<file path="config.mk">
export PLATFORM = asap7
export DESIGN_NAME = uart_tx_frame_ctrl
export DESIGN_NICKNAME = d
export VERILOG_FILES = /design/src/rtl/uart_tx_frame_ctrl.sv
export SDC_FILE = /design/constraint.sdc
export NUM_CORES = 1
export LEC_CHECK = 0
export ABC_AREA = 1
export BUFFER_PORTS_ARGS = -buffer_cell BUFx2_ASAP7_75t_R
export CELL_PAD_IN_SITES_DETAIL_PLACEMENT = 1
export CELL_PAD_IN_SITES_GLOBAL_PLACEMENT = 2
export CORE_MARGIN = 0.5
export CORE_UTILIZATION = 33
export CORNER = WC
export CTS_CLUSTER_DIAMETER = 8
export CTS_CLUSTER_SIZE = 8
export DETAILED_ROUTE_END_ITERATION = 16
export GPL_TIMING_DRIVEN = 0
export MAX_ROUTING_LAYER = M5
export PLACE_DENSITY = 0.85
export SETUP_SLACK_MARGIN = 20.0
export SYNTH_ARGS = -nofsm -noshare
export SYNTH_HDL_FRONTEND = slang
export SYNTH_SLANG_ARGS = --single-unit
</file>
<file path="constraint.sdc">
# times in ps, capacitances in fF
create_clock -name i_sys_clk -period 380 [get_ports i_sys_clk]
set_input_delay 76 -clock i_sys_clk [delete_from_list [all_inputs] [get_ports i_sys_clk]]
set_output_delay 76 -clock i_sys_clk [all_outputs]
set_load 5 [all_outputs]
</file>
<file path="src/rtl/uart_tx_frame_ctrl.sv">
// UART TX frame sequencer: start, data LSB-first, opt parity, 1/2 stop.
// Ports: sys clk/rst_n, baud tick, valid/ready word in, parity gen io, txd.
module uart_tx_frame_ctrl #(
  parameter int data_length = 8,
  parameter int OVERSAMPLE  = 16
) (
  input  logic                   i_sys_clk,
  input  logic                   i_sys_rst_n,
  input  logic                   i_baud_tick,
  input  logic [data_length-1:0] i_data,
  input  logic                   i_valid,
  output logic                   o_ready,
  input  logic                   i_parity_en,
  input  logic                   i_parity_type,
  input  logic                   i_stop2,
  output logic [data_length-1:0] o_par_data,
  output logic                   o_par_type,
  input  logic                   i_parity,
  output logic                   o_txd,
  output logic                   o_busy,
  output logic                   o_done
);

  localparam int TW = $clog2(OVERSAMPLE);
  localparam int BW = $clog2(data_length);
  localparam logic [TW-1:0] TICK_LAST = TW'(OVERSAMPLE - 1);
  localparam logic [BW-1:0] BIT_LAST  = BW'(data_length - 1);

  typedef enum logic [2:0] {
    IDLE,
    START,
    DATA,
    PARITY,
    STOP
  } state_t;

  state_t state, state_nxt;

  logic [TW-1:0]          tick_cnt;
  logic [BW-1:0]          bit_cnt;
  logic [data_length-1:0] shreg;
  logic                   par_en_q;
  logic                   stop2_q;
  logic                   par_bit;
  logic                   done_nxt;
  logic                   accept;
  logic                   bit_end;
  logic                   data_last;

  assign o_ready   = (state == IDLE);
  assign o_busy    = (state != IDLE);
  assign accept    = i_valid & o_ready;
  assign bit_end   = i_baud_tick & (tick_cnt == TICK_LAST);
  assign data_last = (bit_cnt == BIT_LAST);

  always_comb begin
    state_nxt = state;
    done_nxt  = 1'b0;
    unique case (state)
      IDLE: begin
        if (i_valid) state_nxt = START;
      end
      START: begin
        if (bit_end) state_nxt = DATA;
      end
      DATA: begin
        if (bit_end && data_last)
          state_nxt = par_en_q ? PARITY : STOP;
      end
      PARITY: begin
        if (bit_end) state_nxt = STOP;
      end
      STOP: begin
        // second stop bit tracked through bit_cnt
        if (bit_end && (!stop2_q || bit_cnt[0])) begin
          state_nxt = IDLE;
          done_nxt  = 1'b1;
        end
      end
      default: state_nxt = IDLE;
    endcase
  end

  always_comb begin
    o_txd = 1'b1;
    unique case (state)
      START:   o_txd = 1'b0;
      DATA:    o_txd = shreg[0];
      PARITY:  o_txd = par_bit;
      default: o_txd = 1'b1;
    endcase
  end

  always_ff @(posedge i_sys_clk) begin
    if (!i_sys_rst_n) begin
      state      <= IDLE;
      o_done     <= 1'b0;
      tick_cnt   <= '0;
      bit_cnt    <= '0;
      shreg      <= '0;
      o_par_data <= '0;
      o_par_type <= 1'b0;
      par_en_q   <= 1'b0;
      stop2_q    <= 1'b0;
      par_bit    <= 1'b0;
    end else begin
      state  <= state_nxt;
      o_done <= done_nxt;
      if (accept) begin
        shreg      <= i_data;
        o_par_data <= i_data;
        o_par_type <= i_parity_type;
        par_en_q   <= i_parity_en;
        stop2_q    <= i_stop2;
        tick_cnt   <= '0;
        bit_cnt    <= '0;
      end else if (o_busy && i_baud_tick) begin
        tick_cnt <= bit_end ? '0 : tick_cnt + TW'(1);
        if (bit_end) begin
          if (state == DATA) begin
            shreg   <= {1'b0, shreg[data_length-1:1]};
            bit_cnt <= data_last ? '0 : bit_cnt + BW'(1);
            if (data_last && par_en_q) par_bit <= i_parity;
          end else if (state == STOP) begin
            bit_cnt <= bit_cnt + BW'(1);
          end
        end
      end
    end
  end

endmodule
</file>
==> impl_results.html, run 1 <==
<table>
<tr><th>Metric</th><th>Value</th></tr>
<tr><th colspan="2">Finish</th></tr>
<tr><td>Final Non-Filler Cells</td><td>between 200 and 300</td></tr>
<tr><td>Area growth from synthesis to layout</td><td>31.6%</td></tr>
<tr><td>Number of nets at the end of the flow</td><td>between 200 and 300</td></tr>
<tr><td>Total of fill cells in the finished design</td><td>454</td></tr>
<tr><td>Fraction of final layout cells with drive strength greater than 1</td><td>0.447</td></tr>
<tr><td>Inserted Diodes</td><td>0</td></tr>
<tr><th colspan="2">Flow run</th></tr>
<tr><td>Max-Cap Viols</td><td>0</td></tr>
<tr><th colspan="2">Die</th></tr>
<tr><td>Initial Util</td><td>0.346</td></tr>
<tr><td>Core region area</td><td>~67 µm²</td></tr>
<tr><td>Die span in y</td><td>~9.4 µm</td></tr>
<tr><td>Row count</td><td>30</td></tr>
<tr><td>Top-Level Pins</td><td>29</td></tr>
<tr><td>Die area</td><td>between 80 and 90 µm²</td></tr>
<tr><td>Overall die width</td><td>~9.4 µm</td></tr>
<tr><th colspan="2">CTS</th></tr>
<tr><td>CTS Root Cell</td><td>BUFx2_ASAP7_75t_R</td></tr>
<tr><td>CTS H-Tree Depth</td><td>2</td></tr>
<tr><td>Clock tree from TritonCTS</td><td>built</td></tr>
<tr><td>Worst-case clock buffer depth</td><td>2</td></tr>
<tr><td>Clock buffers created by TritonCTS</td><td>5</td></tr>
<tr><td>Clock latency of the later-clocked register in the worst-skew pair</td><td>around 75 ps</td></tr>
<tr><td>Clock transition time at the flip-flop clock pins of the worst setup and hold paths</td><td>about 44 ps</td></tr>
<tr><td>Number of buffers inserted by hold repair at cts</td><td>0</td></tr>
<tr><td>Clock net sink count</td><td>31</td></tr>
<tr><th colspan="2">Worst setup path</th></tr>
<tr><td>Register-to-Register Setup Slack</td><td>-14 ps</td></tr>
<tr><td>Depth of the worst register-to-register path</td><td>9</td></tr>
<tr><td>Endpoint of the most critical register-to-register path</td><td>par_bit$_SDFFE_PN0P_</td></tr>
<tr><td>Critical path depth</td><td>5</td></tr>
<tr><td>Critical path capture point</td><td>o_txd</td></tr>
<tr><td>Required time reported for the critical path endpoint</td><td>approximately 300 ps</td></tr>
<tr><td>Cells traversed along the worst timing path</td><td>BUFx3 &gt; INVx2 &gt; AND3x4 &gt; AO221x1 &gt; BUFx3</td></tr>
<tr><td>Critical path start-end classification</td><td>register to primary output</td></tr>
<tr><td>Cell family contributing the most delay on the critical path</td><td>flip-flops</td></tr>
<tr><td>Kind of launch point of the worst setup path</td><td>register</td></tr>
<tr><td>Critical path's most frequent cell</td><td>BUFx3_ASAP7_75t_R</td></tr>
<tr><td>Signal arrival time at the worst endpoint</td><td>approximately 340 ps</td></tr>
<tr><td>Slowest stage cell on the critical path</td><td>DFFHQNx1_ASAP7_75t_R</td></tr>
<tr><td>Critical path buffer and inverter count</td><td>3</td></tr>
<tr><td>Highest cell delay on the worst timing path</td><td>~99 ps</td></tr>
<tr><td>Crit. End Element</td><td>primary output</td></tr>
<tr><td>Worst setup startpoint</td><td>state[1]$_SDFFE_PN0P_</td></tr>
<tr><td>Source of the worst register-to-register timing path</td><td>state[1]$_SDFFE_PN0P_</td></tr>
<tr><td>Peak fanout along the critical path</td><td>3</td></tr>
<tr><th colspan="2">STA</th></tr>
<tr><td>Max-slew violation total from the final report</td><td>0</td></tr>
<tr><td>Number of setup violations in the final report</td><td>12</td></tr>
<tr><td>Least-Margin Pin Slew</td><td>approximately 100 ps</td></tr>
<tr><td>Crit path setup slack, layout</td><td>-39.2 ps</td></tr>
<tr><td>Minimum clock period after layout</td><td>around 420 ps</td></tr>
<tr><td>Final cycle utilization of the critical path</td><td>1.10</td></tr>
<tr><td>Fmax</td><td>~2400 MHz</td></tr>
<tr><td>Setup repair after global routing missed its margin</td><td>true</td></tr>
<tr><td>Final Hold Violating Endpoints</td><td>0</td></tr>
<tr><td>Final Skew</td><td>roughly 6.7 ps</td></tr>
<tr><td>Rel. slew slack</td><td>0.686</td></tr>
<tr><th colspan="2">Logic synthesis</th></tr>
<tr><td>Largest family of logic cells by synthesized area</td><td>compound AO/OA/AOI/OAI gates</td></tr>
<tr><td>Number of warnings issued by yosys</td><td>1</td></tr>
<tr><td>Per-instance average area after synthesis</td><td>between 0.1 and 0.15 µm²</td></tr>
<tr><td>Post-synthesis net count</td><td>around 200</td></tr>
<tr><td>#FFs+latches synth</td><td>31</td></tr>
<tr><td>Unique cell type count in the Yosys netlist</td><td>30</td></tr>
<tr><td>Syn Std Cell Area</td><td>23.3 µm²</td></tr>
<tr><td>Adder-cell share of the synthesized area</td><td>0</td></tr>
<tr><td>Synthesized-area fraction occupied by xor and xnor cells</td><td>0</td></tr>
<tr><td>Seq/Total Area, Yosys</td><td>0.388</td></tr>
<tr><td>Share of synthesized cell area in and, or, nand and nor gates</td><td>0.258</td></tr>
<tr><td>Share of the synthesized area in compound gates (AO/OA/AOI/OAI)</td><td>0.261</td></tr>
<tr><td>Cells after synthesis</td><td>~180</td></tr>
<tr><th colspan="2">Power</th></tr>
<tr><td>Leak pwr</td><td>about 370 nW</td></tr>
<tr><td>Pwr dens</td><td>13400 nW/µm²</td></tr>
<tr><td>Maximum vdd drop</td><td>about 3000 µV</td></tr>
<tr><th colspan="2">Placed design</th></tr>
<tr><td>Pre-CTS setup slack</td><td>-12.1 ps</td></tr>
<tr><td>Placer's final routability congestion estimate</td><td>between 0.5 and 0.6</td></tr>
<tr><td>Post-placement cell count</td><td>268</td></tr>
<tr><td># port buffers</td><td>27</td></tr>
<tr><td>Detailed placement HPWL</td><td>between 300 and 400 µm</td></tr>
<tr><th colspan="2">Global routing</th></tr>
<tr><td>Wire length of the first global-routing pass</td><td>755 µm</td></tr>
<tr><td>Via count of the first global-routing pass</td><td>between 1.5k and 2k</td></tr>
<tr><td>Largest net degree at the start of global routing</td><td>11</td></tr>
<tr><td>Total global-route track usage</td><td>0.0890</td></tr>
<tr><td>Grt ovf</td><td>0</td></tr>
<tr><th colspan="2">Status</th></tr>
<tr><td>Outcome</td><td>finished, violations left</td></tr>
<tr><td>Violated checks</td><td>setup timing</td></tr>
<tr><th colspan="2">Worst hold path</th></tr>
<tr><td>Hold path startpoint</td><td>i_sys_rst_n</td></tr>
<tr><td>Worst min path class</td><td>input port to register</td></tr>
<tr><th colspan="2">Routing</th></tr>
<tr><td>ANT nets after route</td><td>0</td></tr>
<tr><td>Via density per instance</td><td>~5.5</td></tr>
<tr><td>Routed len/inst</td><td>1.54 µm</td></tr>
<tr><td>Pre-antenna DRT Iters</td><td>2</td></tr>
<tr><td>Total length of routed wires</td><td>456 µm</td></tr>
<tr><td>First DRT Iteration DRCs</td><td>30</td></tr>
<tr><td>Remaining routing DRC violations</td><td>0</td></tr>
<tr><td>Vias after detailed routing</td><td>1648</td></tr>
</table>
routing by layer:
| metal | GRT usage | wire [µm] | vias up |
|---|---|---|---|
| M3 | 0.128 | 210 | 57 |
| M1 | - | - | 700 |
| M4 | 0.0182 | 15 | 24 |
| M2 | 0.158 | 203 | 867 |
| M5 | 0.0321 | 27 | 0 |
| M7 | - | 0 | - |
| M6 | - | 0 | 0 |
report_power, final:
| part | internal, mW | leakage, nW | switching [mW] | total (mW) |
|---|---|---|---|---|
| clock | 0.0228 | 10.8 | 0.0254 | 0.0482 |
| sequential | 0.106 | 82.5 | 0.00961 | 0.116 |
| combinational | 0.120 | 279 | 0.127 | 0.247 |
| total | 0.248 | 372 | 0.162 | 0.410 |
worst min-delay path: stages:
cell and delay, ps:
BUFx2_ASAP7_75t_R 39, OAI21x1_ASAP7_75t_R 16, NOR2x1_ASAP7_75t_R 13
cells in the final DEF (no fill, tap or decap), types with 2 or more instances in the layout:
cell type	synthesis	routed
AND3x2_ASAP7_75t_R	1	2
NOR2x2_ASAP7_75t_R	4	5
AND3x1_ASAP7_75t_R	14	11
AO21x1_ASAP7_75t_R	9	9
BUFx6f_ASAP7_75t_R	1	8
INVx2_ASAP7_75t_R	4	6
NAND2x1_ASAP7_75t_R	10	10
OAI21x1_ASAP7_75t_R	8	8
OR3x1_ASAP7_75t_R	2	2
INVx1_ASAP7_75t_R	28	25
NOR2x1_ASAP7_75t_R	14	14
AND2x2_ASAP7_75t_R	4	4
AND3x4_ASAP7_75t_R	1	3
DFFHQNx1_ASAP7_75t_R	31	31
AO22x2_ASAP7_75t_R	8	8
NAND2x2_ASAP7_75t_R	2	2
BUFx12f_ASAP7_75t_R	0	2
AOI211x1_ASAP7_75t_R	2	2
INVx3_ASAP7_75t_R	1	2
OA211x2_ASAP7_75t_R	2	2
BUFx2_ASAP7_75t_R	4	42
BUFx3_ASAP7_75t_R	1	7
OA21x2_ASAP7_75t_R	6	6
AOI21x1_ASAP7_75t_R	16	16
BUFx4f_ASAP7_75t_R	1	2
AND2x4_ASAP7_75t_R	2	2
cells in the mapped netlist:
| cell | instances | area share |
|---|---|---|
| BUFx3_ASAP7_75t_R | 1 | 0.0038 |
| AOI211x1_ASAP7_75t_R | 2 | 0.015 |
| BUFx4f_ASAP7_75t_R | 1 | 0.0050 |
| OA21x2_ASAP7_75t_R | 6 | 0.026 |
| NAND2x1_ASAP7_75t_R | 10 | 0.038 |
| AO22x2_ASAP7_75t_R | 8 | 0.050 |
| DFFHQNx1_ASAP7_75t_R | 31 | 0.39 |
| NOR3x1_ASAP7_75t_R | 1 | 0.0069 |
| BUFx6f_ASAP7_75t_R | 1 | 0.0063 |
| AND3x1_ASAP7_75t_R | 14 | 0.053 |
| NAND3x1_ASAP7_75t_R | 1 | 0.0069 |
| OR3x1_ASAP7_75t_R | 2 | 0.0075 |
| AND2x2_ASAP7_75t_R | 4 | 0.015 |
| NOR2x1_ASAP7_75t_R | 14 | 0.053 |
| NOR2x2_ASAP7_75t_R | 4 | 0.025 |
| AO21x1_ASAP7_75t_R | 9 | 0.034 |
| OAI21x1_ASAP7_75t_R | 8 | 0.040 |
| NAND2x2_ASAP7_75t_R | 2 | 0.013 |
| BUFx2_ASAP7_75t_R | 4 | 0.013 |
| AO221x1_ASAP7_75t_R | 1 | 0.0063 |
| AND3x2_ASAP7_75t_R | 1 | 0.0044 |
| AND3x4_ASAP7_75t_R | 1 | 0.0088 |
| NAND3x2_ASAP7_75t_R | 1 | 0.013 |
| OA211x2_ASAP7_75t_R | 2 | 0.010 |
| AOI21x1_ASAP7_75t_R | 16 | 0.080 |
| INVx2_ASAP7_75t_R | 4 | 0.010 |
| INVx1_ASAP7_75t_R | 28 | 0.053 |
| INVx3_ASAP7_75t_R | 1 | 0.0031 |
| OR2x2_ASAP7_75t_R | 1 | 0.0038 |
| AND2x4_ASAP7_75t_R | 2 | 0.013 |
timing repair:
action,in CTS,in global routing
endpoints found under the setup margin,27,29
pin swaps,7,4
cloned,1,1
setup buffers,17,3
gates resized for setup,17,18
logic make-up after synthesis:
logic type / count (synthesis)
compound gates: 52
simple gates: 58
buf+inv: 40
flops: 31
final cells by class:
cell class                      count  area, µm²  area share
Clock buffer                        7      0.685      0.0223
Tap cell                           60       1.75      0.0570
Buffer                              7      0.846      0.0276
Multi-Input combinational cell    111       12.5       0.408
Inverter                           33       1.59      0.0518
Sequential cell                    31       9.04       0.295
Timing Repair Buffer               48       4.27       0.139
flip-flops by register name, indices dropped and copies added (netlist names):
register,count
bit_cnt,3
o_done,1
state,3
par_en_q,1
par_bit,1
o_par_data,8
tick_cnt,4
o_par_type,1
stop2_q,1
shreg,8
through the flow:
stage | cell area [µm²] | hold WS [ps] | utilization | total power, mW | setup TNS, ps
global placement | 27.1 | 78.2 | 0.402 | 0.302 | -13.5
finish | 30.7 | 44.4 | 0.456 | 0.410 | -122
detailed placement | 27.1 | 78.5 | 0.402 | 0.303 | -46.0
global route | 30.7 | 43.1 | 0.456 | 0.425 | -276
CTS | 29.7 | 43.3 | 0.442 | 0.391 | -139
floorplan | 23.3 | 75.4 | - | 0.274 | 0
worst min-delay path by stage:
stage	endpoint	slack [ps]	cells past startpoint
after global routing	state[0]$_SDFFE_PN0P_	43	3
after global placement	bit_cnt[2]$_SDFFE_PP0P_	78	1
after CTS	state[1]$_SDFFE_PN0P_	43	3
after detailed placement	bit_cnt[2]$_SDFFE_PP0P_	78	1
after floorplan	bit_cnt[2]$_SDFFE_PP0P_	75	1
final	state[1]$_SDFFE_PN0P_	44	3
(Power assumes the default switching activity.)
==> inputs of run 2 (changes only) <==
--- a/config.mk
+++ b/config.mk
@@ -5,7 +5,6 @@
 export SDC_FILE = /design/constraint.sdc
 export NUM_CORES = 1
 export LEC_CHECK = 0
-export ABC_AREA = 1
 export BUFFER_PORTS_ARGS = -buffer_cell BUFx2_ASAP7_75t_R
 export CELL_PAD_IN_SITES_DETAIL_PLACEMENT = 1
 export CELL_PAD_IN_SITES_GLOBAL_PLACEMENT = 2
==> impl_results.html, run 2 <==
<table>
<tr><th>Metric</th><th>Value</th></tr>
<tr><th colspan="2">STA</th></tr>
<tr><td>Rel. slew slack</td><td>0.658 (-0.0284)</td></tr>
<tr><td>Setup repair after global routing missed its margin</td><td>true</td></tr>
<tr><td>Post-Route Hold Slack</td><td>32.6 ps (-11.8 ps)</td></tr>
<tr><td>Fmax</td><td>2430 MHz (+1.8%)</td></tr>
<tr><td>Least-Margin Pin Slew</td><td>110 ps (+9.10 ps)</td></tr>
<tr><td>Final Skew</td><td>8.33 ps (+1.63 ps)</td></tr>
<tr><td>Final Hold Violating Endpoints</td><td>0 (unchanged)</td></tr>
<tr><td>Crit path setup slack, layout</td><td>-31.7 ps (+7.54 ps)</td></tr>
<tr><td>Final cycle utilization of the critical path</td><td>1.08 (-0.0198)</td></tr>
<tr><td>Number of setup violations in the final report</td><td>7 (-5)</td></tr>
<tr><td>Max-slew violation total from the final report</td><td>0 (unchanged)</td></tr>
<tr><td>Minimum clock period after layout</td><td>412 ps (-7.54 ps)</td></tr>
<tr><th colspan="2">Logic synthesis</th></tr>
<tr><td>Unique cell type count in the Yosys netlist</td><td>31 (+3.3%)</td></tr>
<tr><td>Most common library cells after synthesis</td><td>DFFHQNx1_ASAP7_75t_R (31), INVx1_ASAP7_75t_R (25), OA21x2_ASAP7_75t_R (14)</td></tr>
<tr><td>Number of warnings issued by yosys</td><td>1 (unchanged)</td></tr>
<tr><td>Post-synthesis net count</td><td>202 (+2.5%)</td></tr>
<tr><td>Top cells by area, synth</td><td>DFFHQNx1_ASAP7_75t_R (38%), OA21x2_ASAP7_75t_R (6.0%), OA211x2_ASAP7_75t_R (4.9%)</td></tr>
<tr><td>Syn Std Cell Area</td><td>23.8 µm² (+1.9%)</td></tr>
<tr><td>Post-synthesis async set-or-reset flop share</td><td>0 (unchanged)</td></tr>
<tr><td>#FFs+latches synth</td><td>31 (unchanged)</td></tr>
<tr><td>Per-instance average area after synthesis</td><td>0.128 µm² (-0.87%)</td></tr>
<tr><td>Seq/Total Area, Yosys</td><td>0.380 (-0.00713)</td></tr>
<tr><td>Predominant post-synthesis flop cell</td><td>DFFHQNx1_ASAP7_75t_R</td></tr>
<tr><td>Cells after synthesis</td><td>186 (+2.8%)</td></tr>
<tr><td>Dominant cell by count in the synthesized netlist</td><td>DFFHQNx1_ASAP7_75t_R</td></tr>
<tr><td>Cell accounting for the most synthesized area</td><td>DFFHQNx1_ASAP7_75t_R</td></tr>
<tr><td>Top cell type's share of synthesized area</td><td>0.380 (-0.00713)</td></tr>
<tr><th colspan="2">Finish</th></tr>
<tr><td>Inserted Diodes</td><td>0 (unchanged)</td></tr>
<tr><td>Total of fill cells in the finished design</td><td>469 (+3.3%)</td></tr>
<tr><td>Commonest non-fill, non-tap cell in the layout</td><td>BUFx2_ASAP7_75t_R</td></tr>
<tr><td>Area growth from synthesis to layout</td><td>29.6%</td></tr>
<tr><td>Number of nets at the end of the flow</td><td>251 (-0.79%)</td></tr>
<tr><td>Commonest non-fill, non-tap cells in the layout</td><td>BUFx2_ASAP7_75t_R (43), DFFHQNx1_ASAP7_75t_R (31), INVx1_ASAP7_75t_R (23)</td></tr>
<tr><td>Largest registers in the final layout</td><td>o_par_data: 8 flops, shreg: 8 flops, tick_cnt: 4 flops</td></tr>
<tr><td>Fraction of final layout cells with drive strength greater than 1</td><td>0.532 (+0.0847)</td></tr>
<tr><td>Design Area, Final</td><td>30.8 µm² (+0.38%)</td></tr>
<tr><th colspan="2">Placed design</th></tr>
<tr><td>Placer's final routability congestion estimate</td><td>0.569 (+12%)</td></tr>
<tr><td>DP Area</td><td>27.7 µm² (+2.4%)</td></tr>
<tr><td>Detailed placement HPWL</td><td>345 µm (+7.9%)</td></tr>
<tr><td># port buffers</td><td>28 (+3.7%)</td></tr>
<tr><th colspan="2">Routing</th></tr>
<tr><td>ANT nets after route</td><td>0 (unchanged)</td></tr>
<tr><td>DR WL M4</td><td>30 µm (+100%)</td></tr>
<tr><td>Via density per instance</td><td>6.07 (+9.5%)</td></tr>
<tr><td>Routed length on M2</td><td>214 µm (+5.4%)</td></tr>
<tr><td>Total length of routed wires</td><td>517 µm (+13%)</td></tr>
<tr><td>Detail Route M3 WL</td><td>257 µm (+22%)</td></tr>
<tr><td>Pre-antenna DRT Iters</td><td>3 (+1)</td></tr>
<tr><td>First DRT Iteration DRCs</td><td>18 (-40%)</td></tr>
<tr><td>Vias after detailed routing</td><td>1804 (+9.5%)</td></tr>
<tr><td>Remaining routing DRC violations</td><td>0 (unchanged)</td></tr>
<tr><td>Routed len/inst</td><td>1.74 µm (+13%)</td></tr>
<tr><th colspan="2">Worst hold path</th></tr>
<tr><td>Worst min path class</td><td>input port to register</td></tr>
<tr><th colspan="2">Global routing</th></tr>
<tr><td>Via count of the first global-routing pass</td><td>1830 (+9.8%)</td></tr>
<tr><td>Total global-route track usage</td><td>0.0980 (+0.00899)</td></tr>
<tr><td>Grt ovf</td><td>0 (unchanged)</td></tr>
<tr><td>Wire length of the first global-routing pass</td><td>846 µm (+12%)</td></tr>
<tr><td>Largest net degree at the start of global routing</td><td>11 (unchanged)</td></tr>
<tr><th colspan="2">Worst setup path</th></tr>
<tr><td>Required time reported for the critical path endpoint</td><td>433 ps (+129 ps)</td></tr>
<tr><td>Kind of launch point of the worst setup path</td><td>register</td></tr>
<tr><td>Cells traversed along the worst timing path</td><td>BUFx6f &gt; BUFx3 &gt; XNOR2x2 &gt; OR5x2 &gt; NAND2x1 &gt; AND4x1</td></tr>
<tr><td>Register-to-Register Setup Slack</td><td>-32 ps (-18 ps)</td></tr>
<tr><td>Crit. End Element</td><td>register</td></tr>
<tr><td>Slowest stage cell on the critical path</td><td>DFFHQNx1_ASAP7_75t_R</td></tr>
<tr><td>Signal arrival time at the worst endpoint</td><td>464 ps (+121 ps)</td></tr>
<tr><td>Peak fanout along the critical path</td><td>6 (+3)</td></tr>
<tr><td>Critical path start-end classification</td><td>register to register</td></tr>
<tr><td>Highest cell delay on the worst timing path</td><td>94 ps (-5 ps)</td></tr>
<tr><th colspan="2">Status</th></tr>
<tr><td>Outcome</td><td>finished, violations left</td></tr>
<tr><td>Violated checks</td><td>setup timing</td></tr>
<tr><th colspan="2">Die</th></tr>
<tr><td>Top-Level Pins</td><td>29 (unchanged)</td></tr>
<tr><td>Die area</td><td>90.0 µm² (+1.7%)</td></tr>
<tr><td>Row count</td><td>31 (+3.3%)</td></tr>
<tr><td>Die span in y</td><td>9.49 µm (+0.84%)</td></tr>
<tr><td>Initial Util</td><td>0.337 (-0.00927)</td></tr>
<tr><td>Overall die width</td><td>9.49 µm (+0.84%)</td></tr>
<tr><td>Core region area</td><td>70.5 µm² (+4.7%)</td></tr>
<tr><th colspan="2">CTS</th></tr>
<tr><td>Clock net sink count</td><td>31 (unchanged)</td></tr>
<tr><td>Clock buffers created by TritonCTS</td><td>5 (unchanged)</td></tr>
<tr><td>Clock latency of the later-clocked register in the worst-skew pair</td><td>76 ps (about the same)</td></tr>
<tr><td>CTS H-Tree Depth</td><td>2 (unchanged)</td></tr>
<tr><td>CTS Root Cell</td><td>BUFx2_ASAP7_75t_R</td></tr>
<tr><td>Clock tree from TritonCTS</td><td>built</td></tr>
<tr><td>Number of buffers inserted by hold repair at cts</td><td>0 (unchanged)</td></tr>
<tr><td>Worst-case clock buffer depth</td><td>2 (unchanged)</td></tr>
<tr><td>Clock transition time at the flip-flop clock pins of the worst setup and hold paths</td><td>49 ps (+5 ps)</td></tr>
<tr><th colspan="2">Power</th></tr>
<tr><td>Pwr dens</td><td>6090 nW/µm² (-54%)</td></tr>
<tr><td>Maximum vdd drop</td><td>1270 µV (-57%)</td></tr>
<tr><td>Proportion of power drawn by the clock network</td><td>0.258 (+0.141)</td></tr>
<tr><td>Comb power frac</td><td>0.292 (-0.309)</td></tr>
<tr><td>Net switching power of the design</td><td>0.0530 mW (-67%)</td></tr>
<tr><td>Internal power of the cells</td><td>0.134 mW (-46%)</td></tr>
<tr><td>Share of total power consumed by net switching</td><td>0.282 (-0.112)</td></tr>
<tr><td>Leak pwr</td><td>403 nW (+8.3%)</td></tr>
<tr><td>Reg power frac</td><td>0.450 (+0.168)</td></tr>
<tr><th colspan="2">Flow run</th></tr>
<tr><td>Max-Cap Viols</td><td>0 (unchanged)</td></tr>
</table>
run 2: cell count changes after synthesis, moves of 6 or more:
| cell | change |
|---|---|
| OA211x2_ASAP7_75t_R | +8 |
| NAND2x1_ASAP7_75t_R | -6 |
| OR2x2_ASAP7_75t_R | +9 |
| OA21x2_ASAP7_75t_R | +8 |
| AO22x2_ASAP7_75t_R | -8 |
| AND4x1_ASAP7_75t_R | +9 |
| AO21x1_ASAP7_75t_R | -6 |
| NOR2x1_ASAP7_75t_R | -13 |
| OR3x1_ASAP7_75t_R | +7 |
| BUFx2_ASAP7_75t_R | +9 |
| AOI21x1_ASAP7_75t_R | -14 |
run 2: cells by family after synthesis:
family	Yosys count	synth area share
AND/OR/NAND/NOR	65	0.268
XOR/XNOR	3	0.0202
buffers and inverters	47	0.131
flip-flops	31	0.380
AO/OA/AOI/OAI	40	0.200
run 2: worst paths after layout:
path	startpoint	end	cells past startpoint
worst max-delay path	state[1]$_SDFFE_PN0P_	bit_cnt[2]$_SDFFE_PP0P_	6
worst min-delay path	i_data[6]	o_par_data[6]$_SDFFE_PN0P_	2
worst min register to register	bit_cnt[1]$_SDFFE_PP0P_	bit_cnt[1]$_SDFFE_PP0P_	2
worst max register to register	state[1]$_SDFFE_PN0P_	bit_cnt[2]$_SDFFE_PP0P_	6
run 2: cell type report:
cell class / instances / area, µm² / share of cell area
Inverter: 27 / 1.33 / 0.0431
Sequential cell: 31 / 9.04 / 0.293
Buffer: 12 / 1.65 / 0.0535
Timing Repair Buffer: 50 / 4.46 / 0.145
Multi-Input combinational cell: 108 / 11.8 / 0.384
Clock buffer: 7 / 0.685 / 0.0222
Tap cell: 62 / 1.81 / 0.0587
run 2: power by group through the flow:
stage | clock (mW) | sequential (mW) | combinational, mW
2_1_floorplan | 0 | 0.0875 | 0.0353
3_3_place_gp | 0 | 0.0878 | 0.0450
3_5_place_dp | 0 | 0.0878 | 0.0450
4_1_cts | 0.0491 | 0.0846 | 0.0543
5_1_grt | 0.0516 | 0.0847 | 0.0575
6_report | 0.0484 | 0.0845 | 0.0548
run 2: layer usage:
layer	vias up	part of all wire	GRT usage
M7	-	0	-
M6	0	0	-
M5	0	0.029	0.0192
M4	23	0.058	0.0221
M3	68	0.50	0.157
M2	972	0.41	0.168
M1	741	-	-
run 2: what timing repair did:
item	4_1_cts	5_1_grt
cloned	0	1
setup buffers	19	2
pin swaps	14	14
endpoints found under the setup margin	26	29
resized for setup	32	8
run 2: worst max-delay path, delay by kind of cell (launching register included):
family | cells | cell delay [ps]
simple gates | 3 | 161
flops | 1 | 94
buf+inv | 2 | 70
xor+xnor | 1 | 61
run 2: per-stage QoR:
step / cells / utilization / power [mW] / setup WS [ps] / TNS [ps]
3_3_place_gp: 276 / 0.393 / 0.133 / -41.0 / -103
3_5_place_dp: 276 / 0.393 / 0.133 / -40.0 / -78.7
5_1_grt: 297 / 0.437 / 0.194 / -40.8 / -204
6_report: 297 / 0.437 / 0.188 / -31.7 / -126
2_1_floorplan: 186 / - / 0.123 / -23.0 / -44.7
4_1_cts: 299 / 0.433 / 0.188 / -31.2 / -125
==> inputs of run 3 (changes only) <==
--- a/config.mk
+++ b/config.mk
@@ -17,6 +17,7 @@
 export GPL_TIMING_DRIVEN = 0
 export MAX_ROUTING_LAYER = M5
 export PLACE_DENSITY = 0.85
+export REMOVE_ABC_BUFFERS = 1
 export SETUP_SLACK_MARGIN = 20.0
 export SYNTH_ARGS = -nofsm -noshare
 export SYNTH_HDL_FRONTEND = slang
==> impl_results.html, run 3 (synthesis gave the netlist of run 2 again) <==
<table>
<tr><th>Metric</th><th>Value</th></tr>
<tr><th colspan="2">Status</th></tr>
<tr><td>Outcome</td><td>finished, violations left</td></tr>
<tr><td>Violated checks</td><td>setup timing</td></tr>
<tr><th colspan="2">Finish</th></tr>
<tr><td>Total of fill cells in the finished design</td><td>465 (-0.85%)</td></tr>
<tr><td>Commonest non-fill, non-tap cell in the layout</td><td>BUFx2_ASAP7_75t_R</td></tr>
<tr><td>Final Non-Filler Cells</td><td>301 (+1.3%)</td></tr>
<tr><td>Number of nets at the end of the flow</td><td>254 (+1.2%)</td></tr>
<tr><td>Inserted Diodes</td><td>0 (unchanged)</td></tr>
<tr><td>Fraction of final layout cells with drive strength greater than 1</td><td>0.556 (+0.0246)</td></tr>
<tr><td>Commonest non-fill, non-tap cells in the layout</td><td>BUFx2_ASAP7_75t_R (46), DFFHQNx1_ASAP7_75t_R (28), INVx1_ASAP7_75t_R (23)</td></tr>
<tr><td>Area growth from synthesis to layout</td><td>29.2%</td></tr>
<tr><td>Largest registers in the final layout</td><td>o_par_data: 8 flops, shreg: 8 flops, tick_cnt: 4 flops</td></tr>
<tr><th colspan="2">CTS</th></tr>
<tr><td>CTS Root Cell</td><td>BUFx2_ASAP7_75t_R</td></tr>
<tr><td>Clock transition time at the flip-flop clock pins of the worst setup and hold paths</td><td>50 ps (about the same)</td></tr>
<tr><td>Clock buffers created by TritonCTS</td><td>5 (unchanged)</td></tr>
<tr><td>Clock net sink count</td><td>31 (unchanged)</td></tr>
<tr><td>Number of buffers inserted by hold repair at cts</td><td>0 (unchanged)</td></tr>
<tr><td>Worst-case clock buffer depth</td><td>2 (unchanged)</td></tr>
<tr><td>Clock tree from TritonCTS</td><td>built</td></tr>
<tr><td>Clock latency of the later-clocked register in the worst-skew pair</td><td>77 ps (about the same)</td></tr>
<tr><td>CTS H-Tree Depth</td><td>2 (unchanged)</td></tr>
<tr><th colspan="2">STA</th></tr>
<tr><td>Final Skew</td><td>7.81 ps (-0.524 ps)</td></tr>
<tr><td>Number of setup violations in the final report</td><td>9 (+2)</td></tr>
<tr><td>Least-Margin Pin Slew</td><td>184 ps (+74.3 ps)</td></tr>
<tr><td>Minimum clock period after layout</td><td>426 ps (+14.4 ps)</td></tr>
<tr><td>Rel. slew slack</td><td>0.426 (-0.232)</td></tr>
<tr><td>Setup repair after global routing missed its margin</td><td>true</td></tr>
<tr><td>Final cycle utilization of the critical path</td><td>1.12 (+0.0378)</td></tr>
<tr><td>Fmax</td><td>2350 MHz (-3.4%)</td></tr>
<tr><td>Final Hold Violating Endpoints</td><td>0 (unchanged)</td></tr>
<tr><td>Crit path setup slack, layout</td><td>-46.1 ps (-14.4 ps)</td></tr>
<tr><td>Max-slew violation total from the final report</td><td>0 (unchanged)</td></tr>
<tr><th colspan="2">Worst hold path</th></tr>
<tr><td>Worst min path class</td><td>input port to register</td></tr>
<tr><th colspan="2">Global routing</th></tr>
<tr><td>Via count of the first global-routing pass</td><td>1811 (-1.0%)</td></tr>
<tr><td>Total global-route track usage</td><td>0.101 (+0.00283)</td></tr>
<tr><td>Wire length of the first global-routing pass</td><td>866 µm (+2.4%)</td></tr>
<tr><td>Grt ovf</td><td>0 (unchanged)</td></tr>
<tr><td>Largest net degree at the start of global routing</td><td>36 (+25)</td></tr>
<tr><th colspan="2">Routing</th></tr>
<tr><td>First DRT Iteration DRCs</td><td>20 (+2)</td></tr>
<tr><td>Via density per instance</td><td>6.38 (+5.0%)</td></tr>
<tr><td>Pre-antenna DRT Iters</td><td>3 (unchanged)</td></tr>
<tr><td>Total length of routed wires</td><td>536 µm (+3.7%)</td></tr>
<tr><td>Routed len/inst</td><td>1.78 µm (+2.3%)</td></tr>
<tr><td>Vias after detailed routing</td><td>1919 (+6.4%)</td></tr>
<tr><td>ANT nets after route</td><td>0 (unchanged)</td></tr>
<tr><td>Remaining routing DRC violations</td><td>0 (unchanged)</td></tr>
<tr><th colspan="2">Placed design</th></tr>
<tr><td>Detailed placement HPWL</td><td>292 µm (-16%)</td></tr>
<tr><td># port buffers</td><td>28 (unchanged)</td></tr>
<tr><td>Placer's final routability congestion estimate</td><td>0.539 (-5.3%)</td></tr>
<tr><td>Post-placement cell count</td><td>256 (-7.2%)</td></tr>
<tr><th colspan="2">Die</th></tr>
<tr><td>Die area</td><td>90.0 µm² (unchanged)</td></tr>
<tr><td>Row count</td><td>31 (unchanged)</td></tr>
<tr><td>Overall die width</td><td>9.49 µm (unchanged)</td></tr>
<tr><td>Top-Level Pins</td><td>29 (unchanged)</td></tr>
<tr><td>Core region area</td><td>70.5 µm² (unchanged)</td></tr>
<tr><td>Initial Util</td><td>0.337 (unchanged)</td></tr>
<tr><td>Die span in y</td><td>9.49 µm (unchanged)</td></tr>
<tr><th colspan="2">Worst setup path</th></tr>
<tr><td>Critical path start-end classification</td><td>register to primary output</td></tr>
<tr><td>Kind of launch point of the worst setup path</td><td>register</td></tr>
<tr><td>Peak fanout along the critical path</td><td>4 (-2)</td></tr>
<tr><td>Crit. End Element</td><td>primary output</td></tr>
<tr><td>Required time reported for the critical path endpoint</td><td>304 ps (-129 ps)</td></tr>
<tr><td>Signal arrival time at the worst endpoint</td><td>350 ps (-114 ps)</td></tr>
<tr><th colspan="2">Power</th></tr>
<tr><td>Leak pwr</td><td>392 nW (-2.6%)</td></tr>
<tr><td>Maximum vdd drop</td><td>1510 µV (+19%)</td></tr>
<tr><td>Pwr dens</td><td>6160 nW/µm² (+1.2%)</td></tr>
<tr><td>Total power</td><td>0.189 mW (+0.85%)</td></tr>
<tr><th colspan="2">Flow run</th></tr>
<tr><td>Max-Cap Viols</td><td>0 (unchanged)</td></tr>
</table>
[run 3: changes by cell type in the layout (fill, tap and decap cells not counted), moves of 3 or more]
cell	before	now
NAND2x2_ASAP7_75t_R	1	4
BUFx2_ASAP7_75t_R	43	46
INVx4_ASAP7_75t_R	3	0
DFFHQNx1_ASAP7_75t_R	31	28
DFFHQNx2_ASAP7_75t_R	0	3
INVx3_ASAP7_75t_R	0	4
BUFx6f_ASAP7_75t_R	15	11
[run 3: what timing repair did]
item / in CTS / in global routing
setup endpoints to repair: 30 / 33
cloned: 3 / 1
pin swaps: 22 / 17
setup buffers: 27 / 7
gates resized for setup: 37 / 8
[run 3: per-layer routing]
layer	vias up	wire length [µm]	part of all wire	GRT usage
M1	756	-	-	-
M7	-	0	0	-
M6	0	0	0	-
M2	1047	240	0.45	0.191
M4	17	42	0.078	0.0207
M5	0	12	0.022	0.0239
M3	99	241	0.45	0.144
[run 3: area by class of cell]
type | count | area, µm² | area share
Multi-Input combinational cell | 112 | 12.4 | 0.403
Sequential cell | 31 | 9.08 | 0.296
Timing Repair Buffer | 61 | 5.41 | 0.176
Tap cell | 62 | 1.81 | 0.0589
Inverter | 27 | 1.28 | 0.0418
Clock buffer | 7 | 0.685 | 0.0223
Clock inverter | 1 | 0.0729 | 0.00237
[run 3: critical path, cell delays in order, from the launching register on]
cell	delay (ps)
DFFHQNx2_ASAP7_75t_R	122
BUFx6f_ASAP7_75t_R	40
OR3x1_ASAP7_75t_R	40
AND3x1_ASAP7_75t_R	26
INVx1_ASAP7_75t_R	12
BUFx3_ASAP7_75t_R	33
[run 3: worst paths after layout]
kind | start | endpoint | slack, ps | cells after the start
hold / removal | i_data[6] | o_par_data[6]$_SDFFE_PN0P_ | 29 | 2
hold reg to reg | bit_cnt[2]$_SDFFE_PP0P_ | bit_cnt[2]$_SDFFE_PP0P_ | 104 | 2
setup / recovery | state[1]$_SDFFE_PN0P_ | o_txd | -46 | 5
setup reg to reg | state[1]$_SDFFE_PN0P_ | bit_cnt[2]$_SDFFE_PP0P_ | -36 | 6
[run 3: power by group]
group	switching [mW]	internal [mW]	total, mW
combinational	0.0260	0.0272	0.0535
sequential	0.00225	0.0827	0.0850
clock	0.0270	0.0237	0.0508
[run 3: metrics by stage]
step	util	cell area (µm²)	setup slack [ps]	hold slack [ps]	setup TNS (ps)
after floorplan	-	21.9	-70.0	78.9	-713
after global placement	0.365	25.7	-84.8	104	-1244
after detailed placement	0.365	25.7	-85.8	104	-1290
after CTS	0.425	30.0	-43.0	27.1	-185
after global routing	0.435	30.7	-55.5	22.6	-263
final	0.435	30.7	-46.1	28.9	-185
